<file path="src/rtl/mc_ctrl.sv">
// mc_ctrl: multi-cycle control sequencer for the MIPS datapath.
// Five-state FSM (IF, ID, EXE, MEM, WB) that produces PC/IR/register-file
// write strobes, next-PC selection, memory requests and the ALU/operand
// decode for the instruction currently held in the IR.
//
// Ports:
//   clk, rst_n            clock (rising edge), async active-low reset
//   OpCode, funct         IR[31:26], IR[5:0]
//   Zero                  ALU zero flag, looked at only in EXE
//   mem_ready             acknowledge from the shared memory port
//   PCWr, IRWr, NPCOp     PC write, IR write, next-PC source
//   MemR, MemW            memory read / write requests
//   RegW, RegDst, WDSel   register-file write enable, destination, data select
//   Alusrc, shift, ExtOp  ALU operand B select, shamt select, immediate extension
//   Aluctrl               ALU operation
//   state                 current FSM state (debug)
//   illegal               one-cycle pulse in ID on an unsupported instruction
//   instr_cnt             retired-instruction counter (wraps)
//
// Memory handshake: MemR/MemW act as "valid" and mem_ready as "ready". A
// request is raised combinationally from the state, is held unchanged while
// mem_ready is 0, and is accepted on the rising edge where both are 1; the
// FSM leaves the requesting state on that same edge. mem_ready is ignored in
// ID, EXE and WB.
module mc_ctrl #(
  parameter int CNT_W = 32
) (
  input  logic             clk,
  input  logic             rst_n,
  input  logic [5:0]       OpCode,
  input  logic [5:0]       funct,
  input  logic             Zero,
  input  logic             mem_ready,
  output logic             PCWr,
  output logic             IRWr,
  output logic [1:0]       NPCOp,
  output logic             MemR,
  output logic             MemW,
  output logic             RegW,
  output logic [1:0]       RegDst,
  output logic [1:0]       WDSel,
  output logic             Alusrc,
  output logic             shift,
  output logic [1:0]       ExtOp,
  output logic [4:0]       Aluctrl,
  output logic [2:0]       state,
  output logic             illegal,
  output logic [CNT_W-1:0] instr_cnt
);

  localparam logic [1:0] EXT_ZERO    = 2'd0;
  localparam logic [1:0] EXT_SIGNED  = 2'd1;
  localparam logic [1:0] EXT_HIGHPOS = 2'd2;

  localparam logic [4:0] ALUOp_NOP  = 5'd0;
  localparam logic [4:0] ALUOp_ADDU = 5'd1;
  localparam logic [4:0] ALUOp_ADD  = 5'd2;
  localparam logic [4:0] ALUOp_SUBU = 5'd3;
  localparam logic [4:0] ALUOp_SUB  = 5'd4;
  localparam logic [4:0] ALUOp_AND  = 5'd5;
  localparam logic [4:0] ALUOp_OR   = 5'd6;
  localparam logic [4:0] ALUOp_SLT  = 5'd7;
  localparam logic [4:0] ALUOp_SLL  = 5'd8;
  localparam logic [4:0] ALUOp_SRL  = 5'd9;
  localparam logic [4:0] ALUOp_SRA  = 5'd10;
  localparam logic [4:0] ALUOp_LUI  = 5'd11;

  localparam logic [1:0] NPC_PC4 = 2'b00;
  localparam logic [1:0] NPC_BR  = 2'b01;
  localparam logic [1:0] NPC_J   = 2'b10;
  localparam logic [1:0] NPC_JR  = 2'b11;

  typedef enum logic [2:0] {
    S_IF  = 3'd0,
    S_ID  = 3'd1,
    S_EXE = 3'd2,
    S_MEM = 3'd3,
    S_WB  = 3'd4
  } state_t;

  state_t cur_state, nxt_state;

  // ---------------- instruction decode ----------------
  logic       legal, is_lw, is_sw, is_beq, is_bne, is_j, is_jal, is_jr;
  logic       d_alusrc, d_shift;
  logic [1:0] d_ext, d_regdst, d_wdsel;
  logic [4:0] d_alu;

  always_comb begin
    legal = 1'b1;
    is_lw = 1'b0; is_sw = 1'b0; is_beq = 1'b0; is_bne = 1'b0;
    is_j = 1'b0; is_jal = 1'b0; is_jr = 1'b0;
    d_alusrc = 1'b0;
    d_shift  = 1'b0;
    d_ext    = EXT_ZERO;
    d_regdst = 2'b00;
    d_wdsel  = 2'b00;
    d_alu    = ALUOp_NOP;
    case (OpCode)
      6'b000000: begin
        d_regdst = 2'b01;
        case (funct)
          6'b000000: begin d_shift = 1'b1; d_alu = ALUOp_SLL; end
          6'b000010: begin d_shift = 1'b1; d_alu = ALUOp_SRL; end
          6'b000011: begin d_shift = 1'b1; d_alu = ALUOp_SRA; end
          6'b100000: d_alu = ALUOp_ADD;
          6'b100001: d_alu = ALUOp_ADDU;
          6'b100010: d_alu = ALUOp_SUB;
          6'b100011: d_alu = ALUOp_SUBU;
          6'b100100: d_alu = ALUOp_AND;
          6'b100101: d_alu = ALUOp_OR;
          6'b101010: d_alu = ALUOp_SLT;
          6'b001000: begin is_jr = 1'b1; d_regdst = 2'b00; end
          default:   begin legal = 1'b0; d_regdst = 2'b00; end
        endcase
      end
      6'b001101: begin d_alusrc = 1'b1; d_ext = EXT_ZERO;    d_alu = ALUOp_OR;   end
      6'b001000: begin d_alusrc = 1'b1; d_ext = EXT_SIGNED;  d_alu = ALUOp_ADD;  end
      6'b001010: begin d_alusrc = 1'b1; d_ext = EXT_SIGNED;  d_alu = ALUOp_SLT;  end
      6'b001111: begin d_alusrc = 1'b1; d_ext = EXT_HIGHPOS; d_alu = ALUOp_LUI;  end
      6'b100011: begin
        is_lw = 1'b1; d_alusrc = 1'b1; d_ext = EXT_SIGNED; d_alu = ALUOp_ADDU;
        d_wdsel = 2'b01;
      end
      6'b101011: begin is_sw = 1'b1; d_alusrc = 1'b1; d_ext = EXT_SIGNED; d_alu = ALUOp_ADDU; end
      6'b000100: begin is_beq = 1'b1; d_ext = EXT_SIGNED; d_alu = ALUOp_SUB; end
      6'b000101: begin is_bne = 1'b1; d_ext = EXT_SIGNED; d_alu = ALUOp_SUB; end
      6'b000010: is_j = 1'b1;
      6'b000011: begin is_jal = 1'b1; d_regdst = 2'b10; d_wdsel = 2'b10; end
      default:   legal = 1'b0;
    endcase
  end

  // Decode is only meaningful once the IR holds the fetched word.
  logic dec_on;
  assign dec_on = (cur_state == S_ID) || (cur_state == S_EXE) ||
                  (cur_state == S_MEM) || (cur_state == S_WB);

  assign Alusrc  = dec_on & d_alusrc;
  assign shift   = dec_on & d_shift;
  assign ExtOp   = dec_on ? d_ext    : 2'b00;
  assign Aluctrl = dec_on ? d_alu    : ALUOp_NOP;
  assign RegDst  = dec_on ? d_regdst : 2'b00;
  assign WDSel   = dec_on ? d_wdsel  : 2'b00;

  // ---------------- FSM ----------------
  always_ff @(posedge clk or negedge rst_n) begin
    if (!rst_n) cur_state <= S_IF;
    else        cur_state <= nxt_state;
  end

  logic       pc_wr, ir_wr, mem_r, mem_w, reg_w, ill;
  logic [1:0] npc;

  always_comb begin
    nxt_state = S_IF;
    pc_wr = 1'b0; ir_wr = 1'b0; mem_r = 1'b0; mem_w = 1'b0;
    reg_w = 1'b0; ill = 1'b0;
    npc   = NPC_PC4;
    case (cur_state)
      S_IF: begin
        mem_r = 1'b1;
        if (mem_ready) begin
          ir_wr = 1'b1; pc_wr = 1'b1; nxt_state = S_ID;
        end else begin
          nxt_state = S_IF;
        end
      end
      S_ID: begin
        if (is_j || is_jal) begin
          pc_wr = 1'b1; npc = NPC_J; reg_w = is_jal;
        end else if (is_jr) begin
          pc_wr = 1'b1; npc = NPC_JR;
        end else if (!legal) begin
          ill = 1'b1;
        end else begin
          nxt_state = S_EXE;
        end
      end
      S_EXE: begin
        if (is_beq || is_bne) begin
          npc   = NPC_BR;
          pc_wr = is_beq ? Zero : !Zero;
        end else if (is_lw || is_sw) begin
          nxt_state = S_MEM;
        end else begin
          nxt_state = S_WB;
        end
      end
      S_MEM: begin
        mem_r = is_lw;
        mem_w = is_sw;
        if (!mem_ready && (is_lw || is_sw)) nxt_state = S_MEM;
        else if (is_lw)                     nxt_state = S_WB;
        else                                nxt_state = S_IF;
      end
      S_WB: reg_w = 1'b1;
      default: nxt_state = S_IF;
    endcase
  end

  // Strobes are forced low while reset is held so nothing is written.
  assign PCWr    = rst_n & pc_wr;
  assign IRWr    = rst_n & ir_wr;
  assign MemR    = rst_n & mem_r;
  assign MemW    = rst_n & mem_w;
  assign RegW    = rst_n & reg_w;
  assign illegal = rst_n & ill;
  assign NPCOp   = npc;
  assign state   = cur_state;

  // An instruction retires on any edge that returns to IF from elsewhere.
  always_ff @(posedge clk or negedge rst_n) begin
    if (!rst_n)
      instr_cnt <= '0;
    else if ((nxt_state == S_IF) && (cur_state != S_IF))
      instr_cnt <= instr_cnt + CNT_W'(1);
  end

endmodule
</file>
<file path="config.mk">
export PLATFORM = asap7
export DESIGN_NAME = mc_ctrl
export DESIGN_NICKNAME = d
export VERILOG_FILES = /design/src/rtl/mc_ctrl.sv
export SDC_FILE = /design/constraint.sdc
export NUM_CORES = 1
export LEC_CHECK = 0
export BUFFER_PORTS_ARGS = -buffer_cell BUFx4_ASAP7_75t_R
export CAP_MARGIN = 20
export CORE_MARGIN = 1
export CORE_UTILIZATION = 50
export CORNER = WC
export CTS_CLUSTER_SIZE = 14
export DETAILED_ROUTE_END_ITERATION = 10
export PLACE_DENSITY_LB_ADDON = 0.15
export SLEW_MARGIN = 25
export SYNTH_ARGS = -nofsm -noshare
export SYNTH_HDL_FRONTEND = slang
export SYNTH_SLANG_ARGS = --single-unit
export TNS_END_PERCENT = 50
</file>
<file path="constraint.sdc">
# times in ps, capacitances in fF
create_clock -name clk -period 500 [get_ports clk]
set_clock_uncertainty 10 [all_clocks]
set_input_delay 100 -clock clk [delete_from_list [all_inputs] [get_ports clk]]
set_output_delay 100 -clock clk [all_outputs]
set_load 10 [all_outputs]
</file>
<file path="asap7_excerpts/config.mk">
# Excerpt of asap7/config.mk
# A value set with ?= is a default, which the design's own settings replace.
export DONT_USE_CELLS          = *x1p*_ASAP7* *xp*_ASAP7*
export DONT_USE_CELLS          += SDF* ICG*
export MIN_ROUTING_LAYER       ?= M2
export MIN_CLK_ROUTING_LAYER   ?= M4
export MAX_ROUTING_LAYER       ?= M7
</file>
<file path="asap7_excerpts/tech.lef">
# Excerpt of asap7/lef/asap7_tech_1x_201209.lef
LAYER M2
  TYPE ROUTING ;
  DIRECTION HORIZONTAL ;
  WIDTH 0.018 ;
  PITCH 0.045 0.036 ;
END M2
LAYER M3
  TYPE ROUTING ;
  DIRECTION VERTICAL ;
  PITCH 0.036 ;
  WIDTH 0.018 ;
END M3
LAYER M4
  TYPE ROUTING ;
  DIRECTION HORIZONTAL ;
  PITCH 0.048 ;
  WIDTH 0.024 ;
END M4
LAYER M5
  TYPE ROUTING ;
  DIRECTION VERTICAL ;
  PITCH 0.048 ;
  WIDTH 0.024 ;
END M5
LAYER M6
  TYPE ROUTING ;
  DIRECTION HORIZONTAL ;
  PITCH 0.064 ;
  WIDTH 0.032 ;
END M6
LAYER M7
  TYPE ROUTING ;
  DIRECTION VERTICAL ;
  PITCH 0.064 ;
  WIDTH 0.032 ;
  TYPE ROUTING ;
  DIRECTION VERTICAL ;
END M7
# Excerpt of asap7/lef/asap7sc7p5t_28_R_1x_220121a.lef
SITE asap7sc7p5t
  CLASS CORE ;
  SIZE 0.054 BY 0.270 ;
END asap7sc7p5t
</file>
<file path="asap7_excerpts/setRC.tcl">
# Excerpt of asap7/setRC.tcl
# Resistance in kohm and capacitance in fF, per um of wire. Final timing uses extracted values instead.
set_layer_rc -layer M2 -resistance 4.62311E-02 -capacitance 1.84542E-01
set_layer_rc -layer M3 -resistance 3.63251E-02 -capacitance 1.53955E-01
set_layer_rc -layer M4 -resistance 2.03083E-02 -capacitance 1.89434E-01
set_layer_rc -layer M5 -resistance 1.93005E-02 -capacitance 1.71593E-01
set_layer_rc -layer M6 -resistance 1.18619E-02 -capacitance 1.76146E-01
set_layer_rc -layer M7 -resistance 1.25311E-02 -capacitance 1.47030E-01
set_wire_rc -signal -resistance 3.23151E-02 -capacitance 1.73323E-01
set_wire_rc -clock -resistance 5.13971E-02 -capacitance 1.44549E-01
</file>
<file path="asap7_excerpts/cells.lib">
/* Parts of the Liberty data used for synthesis and timing (excerpt, values as in the source).
   Cells: for some kinds of gate, the type with the most total area after synthesis of run 1. It
   also covers part of the worst setup path after synthesis of run 1. Some of that path's arcs have
   their delay table, with only the index points near the path's slews and loads. Where several
   tables fit an arc's edges, the slowest sets its delay; tables that set no delay on this path are
   left out. The other tables are samples, cut to their first index points. Units and nominal
   conditions, the same in each file, are given once. Everything else is left out. */
/* asap7/lib/NLDM/asap7sc7p5t_INVBUF_RVT_SS_nldm_220122.lib.gz */
library (asap7sc7p5t_INVBUF_RVT_SS_nldm_211120) {
  delay_model : table_lookup;
  capacitive_load_unit (1,ff);
  leakage_power_unit : "1pW";
  time_unit : "1ps";
  voltage_unit : "1V";
  input_threshold_pct_fall : 50;
  input_threshold_pct_rise : 50;
  nom_temperature : 100;
  nom_voltage : 0.63;
  output_threshold_pct_fall : 50;
  output_threshold_pct_rise : 50;
  slew_lower_threshold_pct_fall : 10;
  slew_lower_threshold_pct_rise : 10;
  slew_upper_threshold_pct_fall : 90;
  slew_upper_threshold_pct_rise : 90;
  operating_conditions (PVT_0P63V_100C) {
    process : 1;
    temperature : 100;
    voltage : 0.63;
  }
  lu_table_template (delay_template_7x7_x1) {
    variable_1 : input_net_transition;
    variable_2 : total_output_net_capacitance;
  }
  cell (BUFx12f_ASAP7_75t_R) {
    area : 0.26244;
    pin (Y) {
      direction : output;
      function : "A";
      max_capacitance : 368.64;
      timing () {
        related_pin : "A";
        timing_sense : positive_unate;
        timing_type : combinational;
        cell_rise (delay_template_7x7_x1) {
          index_1 ("20, 40");
          index_2 ("5.76, 11.52, 23.04");
          values ( \
            "26.4584, 30.3715, 37.3318", \
            "32.95, 36.8993, 43.8158" \
          );
        }
      }
    }
    pin (A) {
      direction : input;
      capacitance : 2.17579;
      rise_capacitance : 2.17579;
      fall_capacitance : 2.17482;
    }
  }
  cell (INVx1_ASAP7_75t_R) {
    area : 0.04374;
    leakage_power () {
      value : 707.158;
    }
    pin (Y) {
      direction : output;
      function : "!A";
      max_capacitance : 46.08;
      timing () {
        related_pin : "A";
        timing_sense : negative_unate;
        timing_type : combinational;
        cell_rise (delay_template_7x7_x1) {
          index_1 ("40, 80");
          index_2 ("11.52, 23.04");
          values ( \
            "92.0173, 165.379", \
            "107.323, 180.453" \
          );
        }
      }
    }
    pin (A) {
      direction : input;
      capacitance : 0.578766;
      rise_capacitance : 0.578766;
      fall_capacitance : 0.578112;
    }
  }
}
/* asap7/lib/NLDM/asap7sc7p5t_OA_RVT_SS_nldm_211120.lib.gz */
library (asap7sc7p5t_OA_RVT_SS_nldm_211120) {
  lu_table_template (delay_template_7x7_x1) {
    variable_1 : input_net_transition;
    variable_2 : total_output_net_capacitance;
  }
  cell (OA21x2_ASAP7_75t_R) {
    area : 0.10206;
    pin (Y) {
      direction : output;
      function : "(A1 * B) + (A2 * B)";
      max_capacitance : 92.16;
      timing () {
        related_pin : "B";
        timing_sense : positive_unate;
        timing_type : combinational;
        when : "(A1 * !A2)";
        cell_rise (delay_template_7x7_x1) {
          index_1 ("10, 20");
          index_2 ("1.44, 2.88, 5.76");
          values ( \
            "32.7354, 38.5181, 48.6489", \
            "35.238, 41.0318, 51.1656" \
          );
        }
      }
    }
    pin (A1) {
      direction : input;
      capacitance : 0.513005;
      rise_capacitance : 0.508331;
      fall_capacitance : 0.513005;
    }
    pin (A2) {
      direction : input;
      capacitance : 0.542924;
      rise_capacitance : 0.542924;
      fall_capacitance : 0.542145;
    }
    pin (B) {
      direction : input;
      capacitance : 0.531608;
      rise_capacitance : 0.531608;
      fall_capacitance : 0.525547;
    }
  }
}
/* asap7/lib/NLDM/asap7sc7p5t_SEQ_RVT_SS_nldm_220123.lib */
library (asap7sc7p5t_SEQ_RVT_SS_nldm_220123) {
  lu_table_template (delay_template_7x7) {
    variable_1 : input_net_transition;
    variable_2 : total_output_net_capacitance;
  }
  power_lut_template (passive_power_template_7x1) {
    variable_1 : input_transition_time;
  }
  cell (DFFASRHQNx1_ASAP7_75t_R) {
    area : 0.37908;
    leakage_power () {
      value : 4004.39;
    }
    pin (QN) {
      direction : output;
      function : "IQN";
      max_capacitance : 46.08;
      timing () {
        related_pin : "CLK";
        timing_sense : non_unate;
        timing_type : rising_edge;
        cell_fall (delay_template_7x7) {
          index_1 ("5, 10, 20");
          index_2 ("1.44, 2.88, 5.76");
          values ( \
            "89.6984, 103.894, 124.444", \
            "91.5516, 105.75, 126.286", \
            "95.2297, 109.433, 129.978" \
          );
        }
      }
    }
    pin (CLK) {
      direction : input;
      capacitance : 0.433982;
      rise_capacitance : 0.433982;
      fall_capacitance : 0.433396;
      internal_power () {
        when : "(!D * !RESETN * !SETN * !QN)";
        rise_power (passive_power_template_7x1) {
          index_1 ("5, 10");
          values ( \
            "0.212268, 0.210696" \
          );
        }
      }
    }
    pin (D) {
      direction : input;
      capacitance : 0.527811;
      rise_capacitance : 0.527811;
      fall_capacitance : 0.521693;
    }
    pin (RESETN) {
      direction : input;
      capacitance : 0.704025;
      rise_capacitance : 0.704025;
      fall_capacitance : 0.701066;
    }
    pin (SETN) {
      direction : input;
      capacitance : 1.02641;
      rise_capacitance : 1.02641;
      fall_capacitance : 1.0259;
    }
    ff (IQN,IQNN) {
      clear : "!SETN";
      clocked_on : "CLK";
      next_state : "!D";
      preset : "!RESETN";
    }
  }
}
/* asap7/lib/NLDM/asap7sc7p5t_SIMPLE_RVT_SS_nldm_211120.lib.gz */
library (asap7sc7p5t_SIMPLE_RVT_SS_nldm_211120) {
  lu_table_template (delay_template_7x7_x1) {
    variable_1 : input_net_transition;
    variable_2 : total_output_net_capacitance;
  }
  power_lut_template (power_template_7x7_x1) {
    variable_1 : input_transition_time;
    variable_2 : total_output_net_capacitance;
  }
  cell (AND2x2_ASAP7_75t_R) {
    area : 0.08748;
    pin (Y) {
      direction : output;
      function : "(A * B)";
      max_capacitance : 92.16;
      timing () {
        related_pin : "A";
        timing_sense : positive_unate;
        timing_type : combinational;
        cell_rise (delay_template_7x7_x1) {
          index_1 ("80, 160, 320");
          index_2 ("1.44, 2.88, 5.76");
          values ( \
            "44.7784, 50.621, 60.8046", \
            "55.4536, 61.563, 71.9783", \
            "69.5772, 76.2501, 87.1494" \
          );
        }
      }
    }
    pin (A) {
      direction : input;
      capacitance : 0.447496;
      rise_capacitance : 0.447496;
      fall_capacitance : 0.437154;
    }
    pin (B) {
      direction : input;
      capacitance : 0.490388;
      rise_capacitance : 0.489888;
      fall_capacitance : 0.490388;
    }
  }
  cell (AND3x1_ASAP7_75t_R) {
    area : 0.08748;
    leakage_power () {
      value : 1507.8;
    }
    pin (Y) {
      direction : output;
      function : "(A * B * C)";
      max_capacitance : 46.08;
    }
    pin (A) {
      direction : input;
      capacitance : 0.548668;
      rise_capacitance : 0.547046;
      fall_capacitance : 0.548668;
    }
    pin (B) {
      direction : input;
      capacitance : 0.511133;
      rise_capacitance : 0.511133;
      fall_capacitance : 0.501984;
    }
    pin (C) {
      direction : input;
      capacitance : 0.510343;
      rise_capacitance : 0.510343;
      fall_capacitance : 0.499426;
    }
  }
  cell (OR5x1_ASAP7_75t_R) {
    area : 0.11664;
    pin (Y) {
      direction : output;
      function : "(A) + (B) + (C) + (D) + (E)";
      max_capacitance : 46.08;
      timing () {
        related_pin : "E";
        timing_sense : positive_unate;
        timing_type : combinational;
        cell_rise (delay_template_7x7_x1) {
          index_1 ("10, 20");
          index_2 ("1.44, 2.88, 5.76, 11.52");
          values ( \
            "34.2646, 44.1835, 63.1478, 100.374", \
            "38.0553, 47.9669, 66.9263, 104.152" \
          );
        }
      }
    }
    pin (A) {
      direction : input;
      capacitance : 0.483058;
      rise_capacitance : 0.483058;
      fall_capacitance : 0.480976;
    }
    pin (B) {
      direction : input;
      capacitance : 0.434739;
      rise_capacitance : 0.428503;
      fall_capacitance : 0.434739;
    }
    pin (C) {
      direction : input;
      capacitance : 0.433194;
      rise_capacitance : 0.425076;
      fall_capacitance : 0.433194;
    }
    pin (D) {
      direction : input;
      capacitance : 0.434474;
      rise_capacitance : 0.424912;
      fall_capacitance : 0.434474;
    }
    pin (E) {
      direction : input;
      capacitance : 0.47167;
      rise_capacitance : 0.461119;
      fall_capacitance : 0.47167;
    }
  }
  cell (XNOR2x1_ASAP7_75t_R) {
    area : 0.17496;
    pin (Y) {
      direction : output;
      function : "(A * B) + (!A * !B)";
      max_capacitance : 46.08;
      timing () {
        related_pin : "B";
        timing_sense : positive_unate;
        timing_type : combinational;
        when : "A";
        cell_rise (delay_template_7x7_x1) {
          index_1 ("20, 40, 80");
          index_2 ("0.72, 1.44");
          values ( \
            "31.7014, 34.9456", \
            "36.5161, 39.725", \
            "44.2024, 47.5741" \
          );
        }
      }
    }
    pin (A) {
      direction : input;
      capacitance : 1.3931;
      rise_capacitance : 1.38115;
      fall_capacitance : 1.3931;
    }
    pin (B) {
      direction : input;
      capacitance : 1.40192;
      rise_capacitance : 1.39616;
      fall_capacitance : 1.40192;
    }
  }
  cell (XNOR2x2_ASAP7_75t_R) {
    area : 0.16038;
    leakage_power () {
      value : 3279.96;
    }
    pin (Y) {
      direction : output;
      function : "(A * B) + (!A * !B)";
      max_capacitance : 92.16;
      internal_power () {
        related_pin : "B";
        when : "!A";
        rise_power (power_template_7x7_x1) {
          index_1 ("5, 10, 20");
          index_2 ("1.44, 2.88, 5.76");
          values ( \
            "0.379542, 0.384957, 0.390199", \
            "0.376069, 0.38137, 0.386632", \
            "0.372643, 0.377975, 0.383263" \
          );
        }
      }
    }
    pin (A) {
      direction : input;
      capacitance : 0.902191;
      rise_capacitance : 0.901377;
      fall_capacitance : 0.902191;
    }
    pin (B) {
      direction : input;
      capacitance : 0.858791;
      rise_capacitance : 0.858791;
      fall_capacitance : 0.773648;
    }
  }
}
</file>
# ---- Word level (Yosys, flattened, before mapping)
# Index checks and enable logic that the tools add are counted.
dict set report op_classes {
  mux 51
  n_lt_le_gt_ge 0
  bitwise_logic 8
  n_reduce_logical 23
  n_shift 0
  eq_ne 24
  n_mul 0
  n_addsub 1
  n_div 0
}
# op n
set ops {}
lappend ops {{6-bit equality test (second input constant)} 9}
lappend ops {{4-bit one-hot mux with 10 select lines} 1}
lappend ops {{32-bit by 1-bit adder with 32-bit output (second input constant)} 1}
lappend ops {{6-bit by 4-bit equality test with 1-bit output (second input constant)} 5}
lappend ops {{4-bit one-hot mux with 7 select lines} 1}
lappend ops {{1-bit two-way mux} 27}
lappend ops {{6-bit by 2-bit equality test with 1-bit output (second input constant)} 4}
lappend ops {{10-bit OR reduction} 2}
lappend ops {{2-bit two-way mux} 8}
lappend ops {{2-bit one-hot mux with 2 select lines} 4}
lappend ops {{6-bit by 3-bit equality test with 1-bit output (second input constant)} 2}
lappend ops {{6-bit logical NOT} 2}
lappend ops {{3-bit two-way mux} 4}
lappend ops {{3-bit one-hot mux with 4 select lines} 1}
lappend ops {{6-bit OR reduction} 2}
lappend ops {{11-bit OR reduction} 1}
lappend ops {{1-bit bitwise AND} 8}
lappend ops {{3-bit by 2-bit equality test with 1-bit output (second input constant)} 2}
lappend ops {{3-bit logical NOT} 2}
lappend ops {{1-bit logical OR} 6}
lappend ops {{1-bit one-hot mux with 2 select lines} 3}
lappend ops {{5-bit two-way mux} 1}
lappend ops {{2-bit OR reduction} 2}
lappend ops {{3-bit by 1-bit equality test with 1-bit output (second input constant)} 1}
lappend ops {{6 further kinds} 8}
dict set report word_totals {
  mem_count 0
  output_inout_bits 56
  latch_bits 0
  mem_bits_rw 0
  reg_bits 35
  rom_bits 0
}

# ---- Depth between registers and ports, before layout
# Gate-level depths: netlist of run 1.
dict set report depth {
  word_depth 10
  depth_mapped 10
}

# ---- Least setup slack after synthesis of run 1
# Ideal clock, no wire load.
dict set report synth_path {
  kind {register to register}
  startpoint {register cur_state[0] (netlist: state[0])}
  endpoint {register instr_cnt[5]}
  path_stages_with_launch 10
  setup_time_ps 39.9
  path_buffers 2
  t_arrival_ps 531.2
  path_slack_ps -81.1
  required_time_ps 450.1
  period_less_slack_ps 581.1
  cell_sequence {DFFASRHQNx1 -> INVx1 -> AND2x2 -> OR5x1 -> AND3x1 -> OA21x2 -> BUFx6f -> BUFx12f -> AND3x2 -> XNOR2x1}
}
dict set report synth_via {
  elab_chain_len 4
  word_cells_on_any_way 8
}
# element line_no
set synth_lines {}
lappend synth_lines {{start: declaration} 81} ;# state_t cur_state, nxt_state;
lappend synth_lines {{start signal: assignment} 149} ;# else cur_state <= nxt_state;
lappend synth_lines {{3-bit by 2-bit equality test with 1-bit output (tied with other cells)} 160} ;# case (cur_state)
lappend synth_lines {{3-bit one-hot mux with 4 select lines} 160}
lappend synth_lines {{3-bit logical NOT} 216} ;# else if ((nxt_state == S_IF) && (cur_state != S_IF))
lappend synth_lines {{1-bit logical AND (*)} 216}
lappend synth_lines {{end signal: assignment} 217} ;# instr_cnt <= instr_cnt + CNT_W'(1);
lappend synth_lines {{end: declaration} 48} ;# output logic [CNT_W-1:0] instr_cnt
# Every way passes the cells marked *; elsewhere a longest branch is shown, timed or not.
# A chain may end at the register's enable or synchronous reset.

# ---- Worst setup path after layout of run 1
dict set report layout_path {
  startpoint {register cur_state[0] (netlist: state[0])}
  endpoint {output port Aluctrl[3]}
}
dict set report layout_via {
  elab_chain_len 5
  word_cells_on_any_way 8
}
# element line_no
set layout_lines {}
lappend layout_lines {{3-bit by 1-bit equality test with 1-bit output or 3-bit by 2-bit equality test with 1-bit output (tied branches)} 136} ;# assign dec_on = (cur_state == S_ID) || (cur_state == S_EXE) ||
lappend layout_lines {{1-bit logical OR (2 in series)} 136}
lappend layout_lines {{1-bit logical OR (*)} 137} ;# (cur_state == S_MEM) || (cur_state == S_WB);
lappend layout_lines {{5-bit two-way mux (*)} 142} ;# assign Aluctrl = dec_on ? d_alu : ALUOp_NOP;
lappend layout_lines {{end: declaration} 45} ;# output logic [4:0] Aluctrl,
# Marks and branches as above.

# ---- Cells and area after synthesis of run 1, for the excerpt's cell types
# cell_type n total_area_um2
set synth_cell_usage {}
lappend synth_cell_usage {DFFASRHQNx1 35 13.268}
lappend synth_cell_usage {XNOR2x2 23 3.689}
lappend synth_cell_usage {AND3x1 34 2.974}
lappend synth_cell_usage {INVx1 50 2.187}
lappend synth_cell_usage {XNOR2x1 8 1.400}
lappend synth_cell_usage {AND2x2 12 1.050}
lappend synth_cell_usage {OR5x1 7 0.816}
lappend synth_cell_usage {OA21x2 7 0.714}
lappend synth_cell_usage {BUFx12f 1 0.262}
lappend synth_cell_usage {{types not in the excerpt (30)} 111 11.591}
lappend synth_cell_usage {total 288 37.952}

# ---- Worst setup path after synthesis of run 1, arc by arc
# Ideal clock, no wire load.
dict set report synth_launch {
  kind {register to register}
  launch_clk_at_ps 0.0
}
# cell_type pins edge_in_out input_transition_ps fanout load_fF cell_delay_ps
set synth_arcs {}
lappend synth_arcs {DFFASRHQNx1 {CLK to QN} {rise to fall} 0.0 7 3.65 107.5}
lappend synth_arcs {INVx1 {A to Y} {fall to rise} 67.3 7 12.89 111.2}
lappend synth_arcs {AND2x2 {A to Y} {rise to rise} 188.5 1 0.46 53.7}
lappend synth_arcs {OR5x1 {E to Y} {rise to rise} 17.2 4 3.01 47.8}
lappend synth_arcs {AND3x1 {A to Y} {rise to rise} 49.7 1 0.53 42.9}
lappend synth_arcs {OA21x2 {B to Y} {rise to rise} 18.5 1 1.12 33.6}
lappend synth_arcs {BUFx6f {A to Y} {rise to rise} 17.1 10 7.61 31.0}
lappend synth_arcs {BUFx12f {A to Y} {rise to rise} 24.2 10 6.26 28.2}
lappend synth_arcs {AND3x2 {B to Y} {rise to rise} 14.8 1 1.40 42.9}
lappend synth_arcs {XNOR2x1 {B to Y} {rise to rise} 26.9 1 0.53 32.5}
dict set report synth_path_end {
  t_arrival_ps 531.2
  required_time_ps 450.1
  path_slack_ps -81.1
}

==> run metrics, run 1 <==
cell family with most CP delay simple AND/OR/NAND/NOR gates; critical path depth 6; main combinational cell family by area after synthesis simple AND/OR/NAND/NOR gates; Post-synth top cells INVx1, DFFASRHQNx1, AND3x1; length of the first detailed-routing pass in iterations 4; initial cell density of the core 52.5%; warning count from the yosys run 1; data required time of the worst path 390 ps; top-count cell post-synth INVx1; worst-margin pin slew 68.4 ps; mapped cell area 38.0 sq um; synthesized-area fraction occupied by ao, oa, aoi and oai cells 11.7%; vias post-DR 3387; Final Routed Wirelength 900 microns; adder and majority cell fraction of the synthesized area 0%; row cnt 31; global-route wire length before repair 1450 microns; power share of the sequential group 29.7%; Worst-path clk slew 49 ps; number of buffers inserted during clock tree synthesis 5; critical path's largest stage delay 103 ps; average cell area after synthesis 0.132 sq um; post-layout worst setup margin -38.9 ps; final routed wire length divided by cell count 1.65 microns; count of mapped cells out of synthesis 288; largest area contributor in the synthesized netlist DFFASRHQNx1; critical path class flip-flop to output port; non-filler instance count after layout 544; fmax 1860 MHz; DR DRC count 0; cell type of the slowest stage on the worst timing path DFFASRHQNx1; min Tclk post-route 539 ps; library cells used by synthesis 39; half-perimeter wire length after placement 709 microns; final-report setup violation count 32; power density over cell area 3730 nW/um^2; clock tree buffer depth 2; switching part of the total 40.9%; simple logic cell fraction of the synthesized area 29.3%; kind of start point of the critical path flip-flop; worst path bufs/invs 2; leakage power figure 890 nW; via count normalized by instance count 6.23; number of flip-flops and latches in the synthesized netlist 35; worst endpoint data arrival time 429 ps; TritonCTS clock tree done; parity-gate share of the synthesized area counting xor and xnor cells 13.8%; top area cells in the synthesized netlist DFFASRHQNx1, XNOR2x2, AND3x1; number of cells in the design after placement 522; vias in the first global route 3248; violation count after the first detailed-route iteration 112; placeable core region 72.3 sq um; reported net switching power 0.0892 mW; leftover overflow at the end of global routing 0; count of nets after finishing 497; worst-case vdd ir drop 0.00135 V; max_slew headroom 78.6%; internal power 0.128 mW; DIE WIDTH 10.7 microns; Worst Reg-to-Reg Cells 9; Total Routing Usage GR 9.71%; proportion of layout cells with a drive suffix above 1 50.6%; crit end category output port; crit path max fanout 4; violated checks setup timing; largest net degree at the start of global routing 35; floorplan die height 10.7 microns; number of maximum-capacitance violations 0; clock network fraction of design power 19.3%; unrepaired setup endpoints after global routing true; combinational cell fraction of total power 51.0%; post-detailed-route count of antenna-violating nets 0; type of the tightest min-delay check input pin to asynchronous set/reset pin; area enclosed by the die boundary 115 sq um; crit share post-route 108%; hold violation count in the final report 0; level count of the clock H-tree 2; result of the run complete, but fails checks; asr flop ratio synth 100%; insertion delay of the later-clocked pin in the worst-skew pair 78 ps; global placement routability congestion 0.589; I/O pins 72; final number of max-transition violations 0; total power 0.218 mW; cell breakdown of the critical path BUFx3 > AND2x4 > XNOR2x2 > AND4x2 > OR2x6 > BUFx12f; number of antenna diodes 0; most frequently used flop master after synthesis DFFASRHQNx1; clock tree root buffer cell BUFx2; area growth from synthesis to final layout 54.2%; sequential fraction of the synthesis area 35.0%; area share of the leading cell type in the synthesized netlist 35.0%; number of port buffers 70; CTS sink count 35
## per-stage QoR
stage	cell area [sq um]	setup TNS [ps]	worst slack, ps	util (%)	hold WS [ps]
after floorplan	40.5	-963	-48.1	-	61.8
after global placement	53.9	-1934	-62.2	74.5	76.1
after detailed placement	53.9	-2008	-67.0	74.5	78.9
after CTS	57.3	-466	-37.0	79.3	3.83
after global routing	58.5	-939	-50.7	80.9	23.2
final	58.5	-597	-38.9	80.9	27.9
## power by group through the flow
stage          clock network, mW  registers [mW]  logic [mW]
6_report                  0.0422          0.0647       0.111
5_1_grt                   0.0446          0.0651       0.115
4_1_cts                   0.0423          0.0649       0.109
3_5_place_dp                   0          0.0666       0.104
3_3_place_gp                   0          0.0665       0.103
2_1_floorplan                  0          0.0704      0.0663
## cell usage in the layout (no fill, tap or decap), types with 3 or more instances in the layout
master,n
INVx1,45
AND3x4,6
BUFx4,46
AND4x1,17
INVx2,3
NOR2x1,9
OR5x1,7
DFFASRHQNx1,35
NOR3x1,3
BUFx2,73
XNOR2x1,8
NAND2x1,10
BUFx12f,4
OA21x2,7
OR3x1,6
AND2x2,8
XNOR2x2,23
BUFx6f,30
OA211x2,6
AND3x2,3
BUFx3,13
AND2x4,4
BUFx10,3
INVx3,4
AO21x1,10
TIEHIx1,35
AOI21x1,4
AND3x1,29
OR4x1,9
## sequential cells by signal, indices dropped and copies added, names as in the netlist
register   cells
state          3
instr_cnt     32
## final timing paths
check / end / slack (ps) / start
max reg2reg: instr_cnt[29]$_DFFE_PN0P_ / -27 / state[0]$_DFF_PN0_
min in group clk: instr_cnt[27]$_DFFE_PN0P_ / 77 / instr_cnt[27]$_DFFE_PN0P_
min reg2reg: instr_cnt[27]$_DFFE_PN0P_ / 77 / instr_cnt[27]$_DFFE_PN0P_
max in group asynchronous: instr_cnt[21]$_DFFE_PN0P_ / 288 / rst_n
max: Aluctrl[3] / -39 / state[0]$_DFF_PN0_
min: state[0]$_DFF_PN0_ / 28 / rst_n
## cells by family after synthesis
group                     after synthesis
and+or+nand+nor                       115
other                                   2
xor gates and xnor gates               32
AOI/OAI and AO/OA                      39
buffers and inverters                  65
DFF                                    35
## layer usage
metal | global-route usage (%) | wire length, microns | vias up
M1 | - | - | 1318
M2 | 20.4 | 300 | 1783
M3 | 20.5 | 466 | 236
M4 | 3.32 | 94 | 50
M5 | 2.93 | 39 | 0
M6 | 0 | 0 | 0
M7 | 0 | 0 | -
## layout make-up
class / instances / area, sq um
Multi-Input combinational cell: 186 / 21.7
Timing Repair Buffer: 165 / 16.9
Fill cell: 348 / 13.8
Sequential cell: 35 / 13.3
Inverter: 52 / 2.45
Tap cell: 62 / 1.81
Tie cell: 36 / 1.57
Clock buffer: 7 / 0.744
Clock inverter: 1 / 0.0729
## repair_timing
action / CTS / global route
hold buffers: 0 / 1
setup endpoints to repair: 26 / 39
hold endpoints to repair: 0 / 1
resized for setup: 76 / 8
setup buffers: 8 / 4
pin swaps: 17 / 13
(Power assumes the default switching activity.)
==> run 2: changes to the inputs <==
- ABC_AREA: not set -> 1
- CORE_UTILIZATION: 50 -> 52
- MAX_ROUTING_LAYER: not set -> M5
- PLACE_DENSITY: not set -> 0.79
- PLACE_DENSITY_LB_ADDON: 0.15 -> not set
==> run 2 against run 1 <==
  * First-iteration DRC count fell by 64%
  * The flow still finishes with violations (setup timing)
  * Die area is 31% higher
  * Setup slack worse by 16 ps
  * Combinational power up 5%
  * Power down 4.9%
  * Sequential power decreased by 25%
  * Largest cell class unchanged
  * Flip-flop and latch count unchanged
  * Routed wire length up 22%
  * Global-route usage increased by 1.8 points
  * Critical path depth grew 1
==> run metrics, run 2 <==
violated checks setup timing; clock tree root buffer cell BUFx2; Final Routed Wirelength 1100 microns (+22%); number of maximum-capacitance violations 0 (unchanged); top library cells by usage in the layout, fill and taps aside NAND2x2, BUFx2, BUFx4, OAI21x1, INVx1; warning count from the yosys run 1 (unchanged); data required time of the worst path 390 ps (about the same); via count normalized by instance count 6.14 (-1.4%); worst endpoint data arrival time 445 ps (+16 ps); critical path class flip-flop to output port; max_slew headroom 51.9% (-27 points); DR DRC count 0 (unchanged); sequential fraction of the synthesis area 24.3% (-11 points); number of cells in the design after placement 651 (+25%); violation count after the first detailed-route iteration 40 (-64%); area enclosed by the die boundary 150 sq um (+31%); proportion of layout cells with a drive suffix above 1 56.5% (+5.9 points); I/O pins 72 (unchanged); number of antenna diodes 0 (unchanged); global placement routability congestion 0.586 (-0.42%); final number of max-transition violations 0 (unchanged); floorplan die height 12.3 microns (+14%); vias in the first global route 3990 (+23%); register bank with the most flops instr_cnt; most common cell after layout, fill and taps aside NAND2x2; type of the tightest min-delay check input pin to asynchronous set/reset pin; kind of start point of the critical path flip-flop; row cnt 37 (+19%); number of port buffers 70 (unchanged); fmax 1800 MHz (-2.9%); result of the run complete, but fails checks; CTS sink count 35 (unchanged); leftover overflow at the end of global routing 0 (unchanged); leakage power figure 1110 nW (+25%); final hold slack 14.1 ps (-13.8 ps); Post-Route Utilization 73.3% (-7.6 points); worst-case vdd ir drop 0.00133 V (-1.2%); crit end category output port; average cell area after synthesis 0.132 sq um (+0.22%); post-route design area 74.7 sq um (+28%); DP Worst Slack -35.3 ps (+31.7 ps); Fillers 501 (+44%); number of flip-flops in the largest register 32 (unchanged); clock tree buffer depth 2 (unchanged); Post-synth top cells NAND2x2, INVx1, OAI21x1; CTS Hold Buffers Added 0 (unchanged); Worst-path clk slew 53 ps (+4 ps); area share of the leading cell type in the synthesized netlist 24.3% (-11 points); most frequently used flop master after synthesis DFFASRHQNx1; total negative slack for setup checks -449 ps (+148 ps); asr flop ratio synth 100% (unchanged); Worst R2R Setup Slack 3 ps (+30 ps); library cells used by synthesis 35 (-10%); power density over cell area 2770 nW/um^2 (-26%); non-filler instance count after layout 672 (+24%); final-report setup violation count 16 (-50%); insertion delay of the later-clocked pin in the worst-skew pair 78 ps (about the same); top-count cell post-synth NAND2x2; Total Routing Usage GR 11.5% (+1.8 points); area growth from synthesis to final layout 36.7%; min Tclk post-route 555 ps (+16.1 ps); count of mapped cells out of synthesis 414 (+44%); initial cell density of the core 53.6% (+1.1 points); worst-margin pin slew 154 ps (+85.4 ps); vias post-DR 4125 (+22%); hold violation count in the final report 0 (unchanged); total cell area at the placement stage 70.2 sq um (+30%); top area cells in the synthesized netlist DFFASRHQNx1, NAND2x2, OAI21x1; global-route wire length before repair 1780 microns (+23%); post-detailed-route count of antenna-violating nets 0 (unchanged); half-perimeter wire length after placement 852 microns (+20%); final routed wire length divided by cell count 1.64 microns (-0.97%); total power 0.207 mW (-4.9%); unrepaired setup endpoints after global routing true; crit share post-route 111% (+3.2 points); number of buffers inserted during clock tree synthesis 5 (unchanged); placeable core region 102 sq um (+41%); count of nets after finishing 613 (+23%); TritonCTS clock tree done; DIE WIDTH 12.3 microns (+14%); post-layout worst setup margin -55.1 ps (-16.1 ps); number of flip-flops and latches in the synthesized netlist 35 (unchanged); crit path max fanout 2 (-2); largest net degree at the start of global routing 23 (-34%); mapped cell area 54.7 sq um (+44%); largest area contributor in the synthesized netlist DFFASRHQNx1; level count of the clock H-tree 2 (unchanged); length of the first detailed-routing pass in iterations 3 (-1)
==> run 2: changes by cell type after synthesis, sizes merged, moves of 4 or more <==
| cell | before | now |
|---|---|---|
| NAND2 | 11 | 97 |
| INV | 52 | 68 |
| NOR2 | 9 | 35 |
| AOI21 | 4 | 8 |
| XOR2 | 1 | 29 |
| XNOR2 | 31 | 0 |
| NAND3 | 0 | 13 |
| AND4 | 18 | 4 |
| OR4 | 9 | 0 |
| OAI21 | 2 | 42 |
| OR5 | 7 | 0 |
| AND3 | 38 | 21 |
| OA211 | 6 | 2 |
==> run 2: critical path, cell delays in order (launching register included) <==
cell         delay (ps)
DFFASRHQNx1         113
NAND2x1              34
XOR2x2               46
INVx3                14
AND2x4               27
OA211x2              54
AO21x2               42
BUFx6f               35
==> run 2: final timing paths <==
kind,startpoint,to,cells after the start
max,state[1]$_DFF_PN0_,Aluctrl[3],7
min,rst_n,state[1]$_DFF_PN0_,1
max reg2reg,state[0]$_DFF_PN0_,instr_cnt[0]$_DFFE_PN0P_,10
min reg2reg,instr_cnt[14]$_DFFE_PN0P_,instr_cnt[14]$_DFFE_PN0P_,3
max in group asynchronous,rst_n,instr_cnt[6]$_DFFE_PN0P_,2
min in group clk,mem_ready,state[0]$_DFF_PN0_,3
==> run 2: what timing repair did <==
action,4_1_cts,5_1_grt
endpoints found under the hold margin,0,0
resized for setup,59,24
setup buffers,9,6
pin swaps,17,17
setup endpoints to repair,20,26
==> run 2: area by class of cell <==
type	count	area, sq um	area share (%)
tie cells	36	1.57	2.11
flip-flops and latches	35	13.3	17.8
well taps	74	2.16	2.89
clock buffers	8	0.787	1.05
multi-input cells	295	37.3	49.9
inverters	68	3.51	4.70
repair buffers	156	16.1	21.6
==> run 2: report_power, final <==
group	switching (mW)	total [mW]	internal, mW
clock	0.0224	0.0424	0.0200
combinational	0.0694	0.116	0.0459
sequential	0.00403	0.0485	0.0444
==> run 2: cell families after synthesis <==
family / Yosys count / share of synthesized area (%)
and+or+nand+nor: 196 / 42.9
buffers and inverters: 82 / 9.49
AOI/OAI and AO/OA: 70 / 14.7
DFF: 35 / 24.3
xor gates and xnor gates: 29 / 8.51
other: 2 / 0.160
==> run 2: routing by layer <==
metal	global-route usage, %	vias up	part of all wire [%]	routed length, microns
M4	2.11	44	8.3	91
M3	18.3	194	51	563
M7	-	-	0	0
M5	2.60	0	3.9	43
M1	-	1614	-	-
M2	19.9	2273	37	404
M6	-	0	0	0
==> run 3: changes to the inputs <==
- RECOVER_POWER: not set -> 25
==> run 3 against run 2 <==
  * The run still ends with setup timing unresolved
  * First-iteration DRC count stayed put
  * Routed wire length stayed put
  * Cell area hardly changed
  * Die area stayed put
  * Utilization hardly changed
  * Clock-buffer cell count stayed put
  * Register-to-register slack hardly changed
  * Critical path depth stayed put
  * Sequential power hardly changed
  * Largest cell class unchanged
  * Non-clock buffer count stayed put
==> run metrics, run 3 (synthesis results as in run 2) <==
Worst-path clk slew 53 ps (about the same); number of buffers inserted during clock tree synthesis 5 (unchanged); number of flip-flops in the largest register 32 (unchanged); area enclosed by the die boundary 150 sq um (unchanged); M3 routed wirelength 563 microns (unchanged); level count of the clock H-tree 2 (unchanged); top library cells by usage in the layout, fill and taps aside NAND2x2, BUFx2, BUFx4, OAI21x1, INVx1; largest net degree at the start of global routing 23 (unchanged); hold violation count in the final report 0 (unchanged); insertion delay of the later-clocked pin in the worst-skew pair 78 ps (about the same); worst-margin pin slew 154 ps (+0.628 ps); area growth from synthesis to final layout 36.6% (about the same); unrepaired setup endpoints after global routing true; leftover overflow at the end of global routing 0 (unchanged); register bank with the most flops instr_cnt; via count normalized by instance count 6.14 (unchanged); number of cells in the design after placement 651 (unchanged); DIE WIDTH 12.3 microns (unchanged); worst endpoint data arrival time 445 ps (about the same); clock tree root buffer cell BUFx2; post-route design area 74.7 sq um (about the same); data required time of the worst path 390 ps (about the same); min Tclk post-route 555 ps (unchanged); global placement routability congestion 0.586 (unchanged); CTS sink count 35 (unchanged); proportion of layout cells with a drive suffix above 1 56.5% (unchanged); final number of max-transition violations 0 (unchanged); row cnt 37 (unchanged); crit end category output port; kind of start point of the critical path flip-flop; TritonCTS clock tree done; DR DRC count 0 (unchanged); power density over cell area 2770 nW/um^2 (about the same); final-report setup violation count 16 (unchanged); I/O pins 72 (unchanged); global-route wire length before repair 1780 microns (unchanged); Total Routing Usage GR 11.5% (unchanged); vias in the first global route 3990 (unchanged); length of routed wiring on M2 404 microns (unchanged); worst-case vdd ir drop 0.00133 V (about the same); violated checks setup timing; initial cell density of the core 53.6% (unchanged); max_slew headroom 51.7% (-0.20 points); cell breakdown of the critical path NAND2x1 > XOR2x2 > INVx3 > AND2x4 > OA211x2 > AO21x2 > BUFx6f; number of antenna diodes 0 (unchanged); number of port buffers 70 (unchanged); count of nets after finishing 613 (unchanged); M4 wirelength from detailed routing 91 microns (unchanged); crit share post-route 111% (unchanged); cell type of the slowest stage on the worst timing path DFFASRHQNx1; post-layout worst setup margin -55.1 ps (unchanged); fmax 1800 MHz (unchanged); non-filler instance count after layout 672 (unchanged); vias post-DR 4125 (unchanged); leakage power figure 1110 nW (about the same); critical path's largest stage delay 113 ps (about the same); floorplan die height 12.3 microns (unchanged); critical path class flip-flop to output port; placeable core region 102 sq um (unchanged); crit path max fanout 2 (unchanged); post-detailed-route count of antenna-violating nets 0 (unchanged); Final Routed Wirelength 1100 microns (unchanged); Worst R2R Setup Slack 3 ps (about the same); type of the tightest min-delay check input pin to asynchronous set/reset pin; number of maximum-capacitance violations 0 (unchanged); result of the run complete, but fails checks; violation count after the first detailed-route iteration 40 (unchanged); clock tree buffer depth 2 (unchanged); total cell area at the placement stage 70.2 sq um (unchanged); most common cell after layout, fill and taps aside NAND2x2; half-perimeter wire length after placement 852 microns (unchanged); length of the first detailed-routing pass in iterations 3 (unchanged); final routed wire length divided by cell count 1.64 microns (unchanged)
## run 3: cell count changes in the layout (fill, tap and decap cells not counted)
cell,change
BUFx2,+1
BUFx4,-1
## run 3: timing repair
item,CTS,global route
pin swaps,17,17
resized for setup,59,24
setup buffers,9,6
setup endpoints to repair,20,26
hold buffers,0,0
## run 3: worst paths after layout
| check | depth (start not counted) | endpoint | startpoint |
|---|---|---|---|
| setup / recovery | 7 | Aluctrl[3] | state[1]$_DFF_PN0_ |
| hold / removal | 1 | state[1]$_DFF_PN0_ | rst_n |
| setup reg to reg | 10 | instr_cnt[0]$_DFFE_PN0P_ | state[0]$_DFF_PN0_ |
| hold reg to reg | 3 | instr_cnt[14]$_DFFE_PN0P_ | instr_cnt[14]$_DFFE_PN0P_ |
| max in group asynchronous | 2 | instr_cnt[6]$_DFFE_PN0P_ | rst_n |
| min in group clk | 3 | state[0]$_DFF_PN0_ | mem_ready |
## run 3: layer usage
layer | share of wire (%) | global-route usage (%)
M7 | 0 | -
M6 | 0 | -
M5 | 3.9 | 2.60
M4 | 8.3 | 2.11
M3 | 51 | 18.3
M2 | 37 | 19.9
## run 3: where the power goes
part | internal [mW] | leakage (nW) | switching, mW
clock | 0.0200 | 12.3 | 0.0224
combinational | 0.0458 | 1030 | 0.0694
sequential | 0.0444 | 65.2 | 0.00403
total | 0.110 | 1110 | 0.0958
## run 3: worst max-delay path, delay by kind of cell (launching register included)
kind / cells / cell delay (ps)
flip-flops: 1 / 113
AO/OA/AOI/OAI: 2 / 96
AND/OR/NAND/NOR: 2 / 61
buffers and inverters: 2 / 48
XOR/XNOR: 1 / 46
## run 3: final cells by class
| type | instances | area [sq um] |
|---|---|---|
| repair buffers | 156 | 16.1 |
| multi-input cells | 295 | 37.3 |
| well taps | 74 | 2.16 |
| clock buffers | 8 | 0.787 |
| inverters | 68 | 3.51 |
| flip-flops and latches | 35 | 13.3 |
| tie cells | 36 | 1.57 |
| fillers | 502 | 27.3 |
## run 3: through the flow
stage,power (mW),TNS (ps),util [%],hold slack [ps],setup slack [ps]
finish,0.207,-453,73.3,22.5,-55.1
global route,0.214,-712,73.3,18.8,-67.8
CTS,0.205,-329,72.1,12.2,-50.4
detailed placement,0.159,-913,68.9,101,-35.3
global placement,0.158,-827,68.9,101,-31.9
floorplan,0.131,-11.0,-,61.8,-11.0
